[config.mk]
export PLATFORM = ihp-sg13g2
export DESIGN_NAME = watch_set_ctrl
export DESIGN_NICKNAME = d
export VERILOG_FILES = /design/src/rtl/watch_pkg.sv /design/src/rtl/watch_set_ctrl_bcd2.sv /design/src/rtl/watch_set_ctrl.sv
export SDC_FILE = /design/constraint.sdc
export NUM_CORES = 1
export LEC_CHECK = 0
export BUFFER_PORTS_ARGS = -buffer_cell sg13g2_buf_1
export CAP_MARGIN = 20
export CORE_AREA = 20 20 120 123
export DETAILED_ROUTE_END_ITERATION = 8
export DIE_AREA = 0 0 140 143
export GPL_TIMING_DRIVEN = 0
export PLACE_DENSITY = 0.77
export SLEW_MARGIN = 20
export SYNTH_ARGS = -nofsm -noshare
export SYNTH_HDL_FRONTEND = slang
export SYNTH_SLANG_ARGS = --single-unit
[constraint.sdc]
create_clock -name clk_i -period 2.56 [get_ports clk_i]
set_clock_uncertainty 0.15 [all_clocks]
set_input_delay 0.256 -clock clk_i [delete_from_list [all_inputs] [get_ports clk_i]]
set_output_delay 0.256 -clock clk_i [all_outputs]
set_load 0.05 [all_outputs]
[src/rtl/watch_pkg.sv]
// Shared types and constants for the watch
// timekeeping and time-setting controller.
package watch_pkg;

  typedef enum logic [1:0] {
    RUN   = 2'd0,
    SET_H = 2'd1,
    SET_M = 2'd2,
    SET_S = 2'd3
  } watch_state_t;

  localparam logic [3:0] BLANK_DIGIT = 4'hF;
  localparam logic [7:0] H_MAX       = 8'h23;
  localparam logic [7:0] MS_MAX      = 8'h59;

endpackage

[src/rtl/watch_set_ctrl_bcd2.sv]
// Two-digit BCD field counter with wrap at MAX,
// clear, and a registered blankable display copy.
import watch_pkg::*;

module bcd2_counter #(
  parameter logic [7:0] MAX = 8'h59
)(
  input  logic       clk_i,
  input  logic       a_reset_i,
  input  logic       inc_i,
  input  logic       clr_i,
  input  logic       blank_i,
  output logic [3:0] tens_o,
  output logic [3:0] ones_o,
  output logic       carry_o
);

  logic [3:0] r_tens;
  logic [3:0] r_ones;
  logic [3:0] w_tens;
  logic [3:0] w_ones;

  // next field value: clear beats increment, wrap at MAX
  always_comb begin
    w_tens  = r_tens;
    w_ones  = r_ones;
    carry_o = 1'b0;
    if (clr_i) begin
      w_tens = 4'd0;
      w_ones = 4'd0;
    end else if (inc_i) begin
      if ({r_tens, r_ones} == MAX) begin
        w_tens  = 4'd0;
        w_ones  = 4'd0;
        carry_o = 1'b1;
      end else if (r_ones == 4'd9) begin
        w_ones = 4'd0;
        w_tens = r_tens + 4'd1;
      end else begin
        w_ones = r_ones + 4'd1;
      end
    end
  end

  // stored time plus display copy, both updated together
  always_ff @(posedge clk_i or negedge a_reset_i) begin
    if (!a_reset_i) begin
      r_tens <= 4'd0;
      r_ones <= 4'd0;
      tens_o <= 4'd0;
      ones_o <= 4'd0;
    end else begin
      r_tens <= w_tens;
      r_ones <= w_ones;
      tens_o <= blank_i ? BLANK_DIGIT : w_tens;
      ones_o <= blank_i ? BLANK_DIGIT : w_ones;
    end
  end

endmodule

[src/rtl/watch_set_ctrl.sv]
// Watch controller: hh:mm:ss timekeeping, MODE/INC
// set sequence with timeout, and 1 Hz field blink.
module watch_set_ctrl
  import watch_pkg::*;
#(
  parameter int unsigned TIMEOUT_S = 10
)(
  input  logic       clk_i,
  input  logic       a_reset_i,
  input  logic       tick_2hz_i,
  input  logic       btn_mode_i,
  input  logic       btn_inc_i,
  output logic [3:0] h_t_o,
  output logic [3:0] h_o_o,
  output logic [3:0] m_t_o,
  output logic [3:0] m_o_o,
  output logic [3:0] s_t_o,
  output logic [3:0] s_o_o,
  output logic [1:0] mode_o,
  output logic       edit_o
);

  localparam logic [7:0] TO_LAST = 8'(TIMEOUT_S - 1);

  logic         r_rst_meta;
  logic         r_rst_n;
  logic         r_mode_q;
  logic         r_inc_q;
  logic         r_half;
  logic         r_blink;
  logic         r_edit;
  logic [7:0]   r_to;
  watch_state_t r_state;
  watch_state_t w_state_nxt;

  logic w_mode_edge;
  logic w_inc_raw;
  logic w_inc_edge;
  logic w_any_edge;
  logic w_in_set;
  logic w_run;
  logic w_sec;
  logic w_adv;
  logic w_to_hit;
  logic w_leave;
  logic w_blink_nxt;
  logic w_edit_nxt;
  logic w_blank_h;
  logic w_blank_m;
  logic w_blank_s;
  logic w_s_carry;
  logic w_m_carry;
  logic w_unused_h_carry;
  logic w_s_inc;
  logic w_s_clr;
  logic w_m_inc;
  logic w_h_inc;

  assign w_mode_edge = btn_mode_i & ~r_mode_q;
  assign w_inc_raw   = btn_inc_i & ~r_inc_q;
  assign w_inc_edge  = w_inc_raw & ~w_mode_edge;
  assign w_any_edge  = w_mode_edge | w_inc_raw;
  assign w_in_set    = (r_state != RUN);
  assign w_run       = (r_state == RUN);
  assign w_sec       = tick_2hz_i & r_half;
  assign w_adv       = w_run & w_sec;
  assign w_to_hit    = w_in_set & w_sec & ~w_inc_edge
                     & (r_to == TO_LAST);
  assign w_leave     = w_in_set & (w_state_nxt == RUN);

  assign w_s_inc = w_adv;
  assign w_s_clr = (r_state == SET_S) & w_inc_edge;
  assign w_m_inc = (w_run & w_s_carry)
                 | ((r_state == SET_M) & w_inc_edge);
  assign w_h_inc = (w_run & w_m_carry)
                 | ((r_state == SET_H) & w_inc_edge);

  assign mode_o = r_state;
  assign edit_o = r_edit;

  // async assert, clocked release of the internal reset
  always_ff @(posedge clk_i or negedge a_reset_i) begin
    if (!a_reset_i) begin
      r_rst_meta <= 1'b0;
      r_rst_n    <= 1'b0;
    end else begin
      r_rst_meta <= 1'b1;
      r_rst_n    <= r_rst_meta;
    end
  end

  // button level history for rising-edge detection
  always_ff @(posedge clk_i or negedge r_rst_n) begin
    if (!r_rst_n) begin
      r_mode_q <= 1'b0;
      r_inc_q  <= 1'b0;
    end else begin
      r_mode_q <= btn_mode_i;
      r_inc_q  <= btn_inc_i;
    end
  end

  // state register
  always_ff @(posedge clk_i or negedge r_rst_n) begin
    if (!r_rst_n) begin
      r_state <= RUN;
    end else begin
      r_state <= w_state_nxt;
    end
  end

  // next state: timeout to RUN dominates a MODE step
  always_comb begin
    w_state_nxt = r_state;
    if (w_to_hit) begin
      w_state_nxt = RUN;
    end else if (w_mode_edge) begin
      unique case (r_state)
        RUN:     w_state_nxt = SET_H;
        SET_H:   w_state_nxt = SET_M;
        SET_M:   w_state_nxt = SET_S;
        default: w_state_nxt = RUN;
      endcase
    end
  end

  // blink phase and field-blank selects for next cycle
  always_comb begin
    w_blink_nxt = r_blink;
    w_blank_h   = 1'b0;
    w_blank_m   = 1'b0;
    w_blank_s   = 1'b0;
    w_edit_nxt  = (w_state_nxt != RUN);
    if (w_state_nxt == RUN) begin
      w_blink_nxt = 1'b0;
    end else if (w_in_set && w_inc_edge) begin
      w_blink_nxt = 1'b0;
    end else if (tick_2hz_i) begin
      w_blink_nxt = ~r_blink;
    end
    unique case (w_state_nxt)
      SET_H:   w_blank_h = w_blink_nxt;
      SET_M:   w_blank_m = w_blink_nxt;
      SET_S:   w_blank_s = w_blink_nxt;
      default: ;
    endcase
  end

  // half-second phase, blink phase and edit flag
  always_ff @(posedge clk_i or negedge r_rst_n) begin
    if (!r_rst_n) begin
      r_half  <= 1'b0;
      r_blink <= 1'b0;
      r_edit  <= 1'b0;
    end else begin
      if (w_leave) begin
        r_half <= 1'b0;
      end else if (tick_2hz_i) begin
        r_half <= ~r_half;
      end
      r_blink <= w_blink_nxt;
      r_edit  <= w_edit_nxt;
    end
  end

  // idle-seconds counter for the SET timeout
  always_ff @(posedge clk_i or negedge r_rst_n) begin
    if (!r_rst_n) begin
      r_to <= 8'd0;
    end else if (w_any_edge || w_to_hit || !w_in_set) begin
      r_to <= 8'd0;
    end else if (w_sec) begin
      r_to <= r_to + 8'd1;
    end
  end

  bcd2_counter #(.MAX(MS_MAX)) u_sec (
    .clk_i     (clk_i),
    .a_reset_i (r_rst_n),
    .inc_i     (w_s_inc),
    .clr_i     (w_s_clr),
    .blank_i   (w_blank_s),
    .tens_o    (s_t_o),
    .ones_o    (s_o_o),
    .carry_o   (w_s_carry)
  );

  bcd2_counter #(.MAX(MS_MAX)) u_min (
    .clk_i     (clk_i),
    .a_reset_i (r_rst_n),
    .inc_i     (w_m_inc),
    .clr_i     (1'b0),
    .blank_i   (w_blank_m),
    .tens_o    (m_t_o),
    .ones_o    (m_o_o),
    .carry_o   (w_m_carry)
  );

  bcd2_counter #(.MAX(H_MAX)) u_hr (
    .clk_i     (clk_i),
    .a_reset_i (r_rst_n),
    .inc_i     (w_h_inc),
    .clr_i     (1'b0),
    .blank_i   (w_blank_h),
    .tens_o    (h_t_o),
    .ones_o    (h_o_o),
    .carry_o   (w_unused_h_carry)
  );

endmodule

==> summary.md, run 1 <==
| Metric | Value |
|---|---|
| Worst setup path endpoint | u_hr.ones_o[1] |
| CP Data Arrival Time | 1.94 ns |
| Clk sinks | 65 |
| Syn_nets | 280 |
| Max-fanout violation count | 1 |
| TNS Setup | 0 ns |
| Share of post-route cells with drive strength above 1 | 0.0682 |
| Synth top area share | 0.605 |
| Worst r2r src | mode_o[1] |
| Fin crit period | 1.88 ns |
| Tap cells | 0 |
| R2R setup slack | 0.68 ns |
| Final Worst Setup Slack | 0.676 ns |
| Most numerous cell in the Yosys netlist | dfrbpq_1 |
| HP Class | in -> reg |
| Cell chain of the critical path | or2_1 > buf_4 > nor4_2 > a21o_1 > buf_8 > buf_1 > a21o_2 > mux2_1 > nand2b_1 |
| Via count | 2062 |
| Netlist cell types | 33 |
| Reg area | 3180 um^2 |
| Final Hold Viols | 0 |
| RSZ-0062 raised after global routing | no |
| Cells after synthesis | 275 |
| Design Power | 3.45 mW |
| Flops & latches, synth | 65 |
| Sequential share of the synthesized area | 0.605 |
| Peak VDD IR | 7940 uV |
| Placement Setup Slack | 0.645 ns |
| CP Launch Type | flip-flop |
| Fin util | 0.621 |
| Grt ovf | 0 |
| TritonCTS buffer count | 17 |
| YS warnings | 1 |
| Hold_sp | tick_2hz_i |
| Die height | 143 um |
| Residual DRC | 0 |
| Yosys top cell by area | dfrbpq_1 |
| Total track usage | 0.0590 |
| Most used DFF post-synth | dfrbpq_1 |
| CP endpoint kind | flip-flop |
| Core box area | 9810 um^2 |
| Placed cell areas | 5570 um^2 |
| CTS H-Tree Depth | 4 |
| HPWL Detailed | 5750 um |
| Mean area per synthesized cell | 19.1 um^2 |
| CP startpoint | mode_o[1] |
| Row cnt | 26 |
| Fin crit share | 0.736 |
| Failing checks | fanout limit |
| Critical R2R Capture | u_hr.ones_o[1] |
| DR WL/cell | 22.2 um |
| CTS resizes | 0 |
| Worst r2r path cells | 9 |
| Final setup viols | 0 |
| Clk buf depth | 2 |
| DR pass1 iterations | 4 |
| Clock transition at the registers of the reported paths | 0.03 ns |
| NumNets Final | 344 |
| Fin cells | 352 |
| Worst rel slew slack | 0.824 |
| Max Fclk | 531 MHz |
| Slowest stage delay, CP | 0.26 ns |
| CTS tree | built |
| Placed cells | 317 |
| I/O pins | 32 |
| Worst-path fanout max | 8 |
| Worst Setup Path Type | reg -> reg |
| Least-Margin Pin Slew | 0.442 ns |
| Initial antenna violation count | 0 |
| Antenna Violating Nets Remaining | 0 |
| CP required | 2.62 ns |
| Multi-input logic area | 1950 um^2 |
| Status | finished, violations left |
| Routability cong. | 0.489 |
| Vias in the first global route | 2124 |
| Initial DRC Count | 94 |
| Initial core utilization | 0.536 |
| Largest net degree at the start of global routing | 17 |
| Dominant cells by area after synthesis | dfrbpq_1, xnor2_1, nand2b_1, nor2_1, nand2_1 |
| Root buf cell | buf_4 |
| Fill cells | 502 |
| Die W | 140 um |
| Hold_ws | 0.0270 ns |
| Count of pins over their slew limit | 0 |
| Fin area | 6090 um^2 |
| Clock network latency to the later pin of the worst-skew pair | 0.33 ns |
| Max-cap violation count | 0 |
| Synth cell count leaders | dfrbpq_1, nor2_1, nand2b_1, nand2_1, xnor2_1 |
| Syn-to-layout area delta | 15.7% |
| IO Port Bufs | 31 |
| PD cells | 567 nW/um^2 |
| Vias/cell | 5.86 |
| First-pass GRT wire length | 12800 um |
| Full die area | 20000 um^2 |
| Slowest cell on the critical path | nor4_2 |
| Antenna cell count | 0 |
| Leak pwr | 265 nW |
| WL final | 7830 um |
| Total setup buffers inserted after CTS | 0 |
| Syn Std Cell Area | 5260 um^2 |
cells in the final DEF (no fill, tap or decap), drive strengths merged, types with 5 or more instances in the layout:
| cell | n |
|---|---|
| and2 | 7 |
| or2 | 12 |
| nand4 | 9 |
| xnor2 | 16 |
| nor2 | 26 |
| o21ai | 10 |
| a21oi | 9 |
| inv | 27 |
| nand2 | 19 |
| xor2 | 5 |
| nor2b | 9 |
| nand3 | 9 |
| a21o | 6 |
| and4 | 5 |
| dfrbpq | 65 |
| buf | 64 |
| nand2b | 21 |
| nor3 | 7 |
| nor4 | 6 |
power breakdown:
part           internal [mW]  switching (mW)
Clock                  0.488           0.288
Combinational          0.257           0.528
Sequential              1.77           0.120
Total                   2.51           0.936
cells by family after synthesis:
group | synth area share
AND/OR/NAND/NOR | 0.244
flip-flops | 0.605
AO/OA/AOI/OAI | 0.0579
XOR/XNOR | 0.0579
buffers and inverters | 0.0238
multiplexers | 0.0103
other | 0.00138
sequential cells by signal, summed over array words and instances, names as in the netlist, 2 cells and up:
register / flops
r_to: 8
u_hr.ones_o: 4
u_hr.r_ones: 4
u_hr.r_tens: 4
u_hr.tens_o: 4
u_min.ones_o: 4
u_min.r_ones: 4
u_min.r_tens: 4
u_min.tens_o: 4
u_sec.ones_o: 4
u_sec.r_ones: 4
u_sec.r_tens: 4
u_sec.tens_o: 4
mode_o: 2
worst max-delay path, delay by kind of cell (launching register included):
family / cells / cell delay, ns
DFF: 1 / 0.25
buffers and inverters: 3 / 0.34
AOI/OAI and AO/OA: 2 / 0.38
muxes: 1 / 0.17
and+or+nand+nor: 3 / 0.48
area by class of cell:
cell class	count	area share
flip-flops and latches	65	0.523
tie cells	1	0.00119
clock inverters	15	0.0134
plain buffers	5	0.00983
repair buffers	45	0.0581
clock buffers	17	0.0643
inverters	12	0.0107
multi-input cells	192	0.320
worst min-delay path by stage:
stage	end	cells past startpoint
final	r_half	3
after CTS	r_half	3
after global placement	r_rst_n	0
after global routing	r_half	3
after floorplan	r_rst_n	0
after detailed placement	r_rst_n	0
metal layers:
layer | GRT usage | part of all wire | wire [um]
Metal2 | 0.156 | 0.55 | 4310
Metal3 | 0.0893 | 0.43 | 3340
Metal4 | 0 | 0.023 | 182
Metal5 | 0 | 0 | 0
what timing repair did:
item	4_1_cts	5_1_grt
hold buffers	3	0
endpoints found under the setup margin	0	0
endpoints found under the hold margin	4	0
Power figures use the tool's default switching activity.
==> inputs of run 2 (changes only) <==
--- a/config.mk
+++ b/config.mk
@@ -5,13 +5,14 @@
 export SDC_FILE = /design/constraint.sdc
 export NUM_CORES = 1
 export LEC_CHECK = 0
+export ABC_AREA = 1
 export BUFFER_PORTS_ARGS = -buffer_cell sg13g2_buf_1
 export CAP_MARGIN = 20
-export CORE_AREA = 20 20 120 123
+export CORE_AREA = 20 20 121 124
 export DETAILED_ROUTE_END_ITERATION = 8
-export DIE_AREA = 0 0 140 143
+export DIE_AREA = 0 0 141 144
 export GPL_TIMING_DRIVEN = 0
-export PLACE_DENSITY = 0.77
+export PLACE_DENSITY = 0.76
 export SLEW_MARGIN = 20
 export SYNTH_ARGS = -nofsm -noshare
 export SYNTH_HDL_FRONTEND = slang
==> constraint.sdc (replaced) <==
create_clock -name clk_i -period 1.59 [get_ports clk_i]
set_clock_uncertainty 0.15 [all_clocks]
set_input_delay 0.159 -clock clk_i [delete_from_list [all_inputs] [get_ports clk_i]]
set_output_delay 0.159 -clock clk_i [all_outputs]
set_load 0.05 [all_outputs]
==> summary.md, run 2 <==
| Metric | Value |
|---|---|
| Largest net degree at the start of global routing | 17 (unchanged) |
| Die W | 141 um (was 140 um) |
| Max-fanout violation count | 1 (unchanged) |
| Syn Std Cell Area | 5030 um^2 (was 5260 um^2) |
| CP required | 1.65 ns (was 2.62 ns) |
| Row cnt | 26 (unchanged) |
| Status | finished, violations left (unchanged) |
| Hold_ws | 0.0127 ns (was 0.0270 ns) |
| Top reg by flops | r_to (unchanged) |
| NumNets Final | 375 (was 344) |
| Fin area | 6100 um^2 (was 6090 um^2) |
| Most used DFF post-synth | dfrbpq_1 (unchanged) |
| Fin crit period | 1.50 ns (was 1.88 ns) |
| HP Class | in -> reg (unchanged) |
| Switching share of power | 0.278 (was 0.271) |
| Initial core utilization | 0.508 (was 0.536) |
| Synth top area share | 0.633 (was 0.605) |
| Internal power | 4.08 mW (was 2.51 mW) |
| Mean area per synthesized cell | 17.8 um^2 (was 19.1 um^2) |
| Via count | 2085 (was 2062) |
| Syn_nets | 288 (was 280) |
| Max Fclk | 666 MHz (was 531 MHz) |
| Yosys top cell by area | dfrbpq_1 (unchanged) |
| Initial antenna violation count | 0 (unchanged) |
| Fin crit share | 0.944 (was 0.736) |
| Flop pwr share | 0.541 (was 0.548) |
| TritonCTS buffer count | 17 (unchanged) |
| Share of post-route cells with drive strength above 1 | 0.144 (was 0.0682) |
| Clk buf depth | 2 (unchanged) |
| CP Launch Type | flip-flop (unchanged) |
| Full die area | 20300 um^2 (was 20000 um^2) |
| Netlist cell types | 25 (was 33) |
| Flops & latches, synth | 65 (unchanged) |
| Die height | 144 um (was 143 um) |
| TNS Setup | 0 ns (unchanged) |
| Net Switching | 1.57 mW (was 0.936 mW) |
| Max-cap violation count | 0 (unchanged) |
| Failing checks | fanout limit (unchanged) |
| CTS H-Tree Depth | 4 (unchanged) |
| Fill cells | 508 (was 502) |
| Root buf cell | buf_4 (unchanged) |
| Least-Margin Pin Slew | 0.250 ns (was 0.442 ns) |
| Syn-to-layout area delta | 21.3% (was 15.7%) |
| Clock network latency to the later pin of the worst-skew pair | 0.33 ns (about the same) |
| Most numerous cell in the Yosys netlist | dfrbpq_1 (unchanged) |
| Synth cell count leaders | dfrbpq_1, inv_1, nand2_1, nor2_1, nand3_1 (was dfrbpq_1, nor2_1, nand2b_1, nand2_1, xnor2_1) |
| Routability cong. | 0.486 (was 0.489) |
| IO Port Bufs | 31 (unchanged) |
| Vias/cell | 5.44 (was 5.86) |
| Vias in the first global route | 2035 (was 2124) |
| Clock power share | 0.225 (about the same) |
| CTS tree | built (unchanged) |
| Peak VDD IR | 8500 uV (was 7940 uV) |
| Placed cell areas | 5330 um^2 (was 5570 um^2) |
| WL final | 7590 um (was 7830 um) |
| Leak pwr | 276 nW (was 265 nW) |
| CP endpoint kind | flip-flop (unchanged) |
| Count of pins over their slew limit | 0 (unchanged) |
| Final setup viols | 0 (unchanged) |
| Worst-path fanout max | 4 (was 8) |
| Power share of the combinational group | 0.235 (was 0.227) |
| YS warnings | 1 (unchanged) |
| CP Data Arrival Time | 1.56 ns (was 1.94 ns) |
| DR WL/cell | 19.8 um (was 22.2 um) |
| Most frequent cells in the layout | buf_1, dfrbpq_1, inv_1 (was dfrbpq_1, buf_1, inv_1) |
| Total track usage | 0.0521 (was 0.0590) |
| Clock transition at the registers of the reported paths | 0.03 ns (about the same) |
| Sequential share of the synthesized area | 0.633 (was 0.605) |
| Most common cell after layout, fill and taps aside | buf_1 (was dfrbpq_1) |
| PD cells | 926 nW/um^2 (was 567 nW/um^2) |
| RSZ-0062 raised after global routing | yes (was no) |
| Grt ovf | 0 (unchanged) |
| HPWL Detailed | 5220 um (was 5750 um) |
| Clk sinks | 65 (unchanged) |
| Antenna cell count | 0 (unchanged) |
| Max reg flops | 8 (unchanged) |
| First-pass GRT wire length | 11800 um (was 12800 um) |
| Dominant cells by area after synthesis | dfrbpq_1, nand2_1, inv_1, nor2_1, nand3_1 (was dfrbpq_1, xnor2_1, nand2b_1, nor2_1, nand2_1) |
| Initial DRC Count | 142 (was 94) |
| Residual DRC | 0 (unchanged) |
| Antenna Violating Nets Remaining | 0 (unchanged) |
| I/O pins | 32 (unchanged) |
| Worst Setup Path Type | reg -> reg (unchanged) |
| Tap cells | 0 (unchanged) |
| Worst rel slew slack | 0.900 (was 0.824) |
| Final Hold Viols | 0 (unchanged) |
| Cells after synthesis | 283 (was 275) |
| Core box area | 9910 um^2 (was 9810 um^2) |
| DR pass1 iterations | 4 (unchanged) |
## run 2: cell types whose count changed in the layout (fill, tap and decap cells not counted), sizes merged, moves of 11 or more
cell / change
xnor2: -11
nor3: +15
nand3: +12
inv: +31
nand2: +21
buf: +19
## run 2: cell families after synthesis
group	count (synthesis)	synth area share
AND/OR/NAND/NOR	152	0.264
flip-flops	65	0.633
buffers and inverters	45	0.0549
AO/OA/AOI/OAI	14	0.0289
XOR/XNOR	6	0.0173
other	1	0.00144
## run 2: worst max-delay path, stage by stage, from the launching register on
cell,delay (ns)
dfrbpq_2,0.21
inv_8,0.03
nand2_2,0.07
nor3_2,0.10
buf_2,0.11
inv_1,0.05
nor2_2,0.08
inv_1,0.05
nor2_2,0.07
inv_1,0.05
nor2_2,0.07
inv_1,0.05
nor2_2,0.07
nor2_1,0.05
nor3_2,0.09
nand2b_1,0.08
## run 2: power groups by stage
stage / Combinational (mW) / Sequential [mW] / Clock [mW]
after CTS: 1.25 / 3.05 / 1.29
after detailed placement: 1.23 / 3.07 / 0
after global placement: 1.19 / 3.08 / 0
final: 1.33 / 3.05 / 1.27
after floorplan: 0.503 / 3.50 / 0
after global routing: 1.45 / 3.09 / 1.37
## run 2: final cells by class
cell class | count | area, um^2 | area share
plain buffers | 1 | 7.26 | 0.00119
tie cells | 1 | 7.26 | 0.00119
inverters | 43 | 261 | 0.0429
multi-input cells | 172 | 1610 | 0.264
clock buffers | 17 | 392 | 0.0643
flip-flops and latches | 65 | 3190 | 0.524
clock inverters | 15 | 81.6 | 0.0134
repair buffers | 69 | 546 | 0.0896
## run 2: metal layers
metal	track usage	up-vias	wire length [um]
Metal5	0	-	0
Metal4	0	0	197
Metal1	-	1134	-
Metal3	0.0831	35	3270
Metal2	0.130	916	4120
## run 2: path summary, 6_finish.rpt
| kind | depth (start not counted) | start | slack [ns] | to |
|---|---|---|---|---|
| worst max-delay path | 15 | mode_o[1] | 0.09 | u_sec.tens_o[3] |
| worst min-delay path | 5 | tick_2hz_i | 0.01 | r_to[1] |
| min in group asynchronous | 2 | a_reset_i | 0.22 | r_rst_n |
| worst min register to register | 0 | r_rst_meta | 0.05 | r_rst_n |
| max in group asynchronous | 3 | r_rst_n | 0.56 | u_sec.ones_o[2] |
| worst max register to register | 15 | mode_o[1] | 0.09 | u_sec.tens_o[3] |
## run 2: repair_timing
item,CTS,global route
pin swaps,4,13
hold buffers,4,1
setup buffers,5,19
hold endpoints to repair,6,1
endpoints found under the setup margin,13,34
gates resized for setup,2,12
## run 2: stage by stage
| step | instances | util | total power [mW] | setup slack, ns |
|---|---|---|---|---|
| 6_report | 383 | 0.615 | 5.65 | 0.0883 |
| 5_1_grt | 383 | 0.615 | 5.91 | -0.0283 |
| 4_1_cts | 365 | 0.596 | 5.59 | 0.00590 |
| 3_5_place_dp | 324 | 0.538 | 4.30 | -0.0547 |
| 3_3_place_gp | 314 | 0.530 | 4.27 | -0.0286 |
| 2_1_floorplan | 283 | - | 4.01 | 0.0429 |
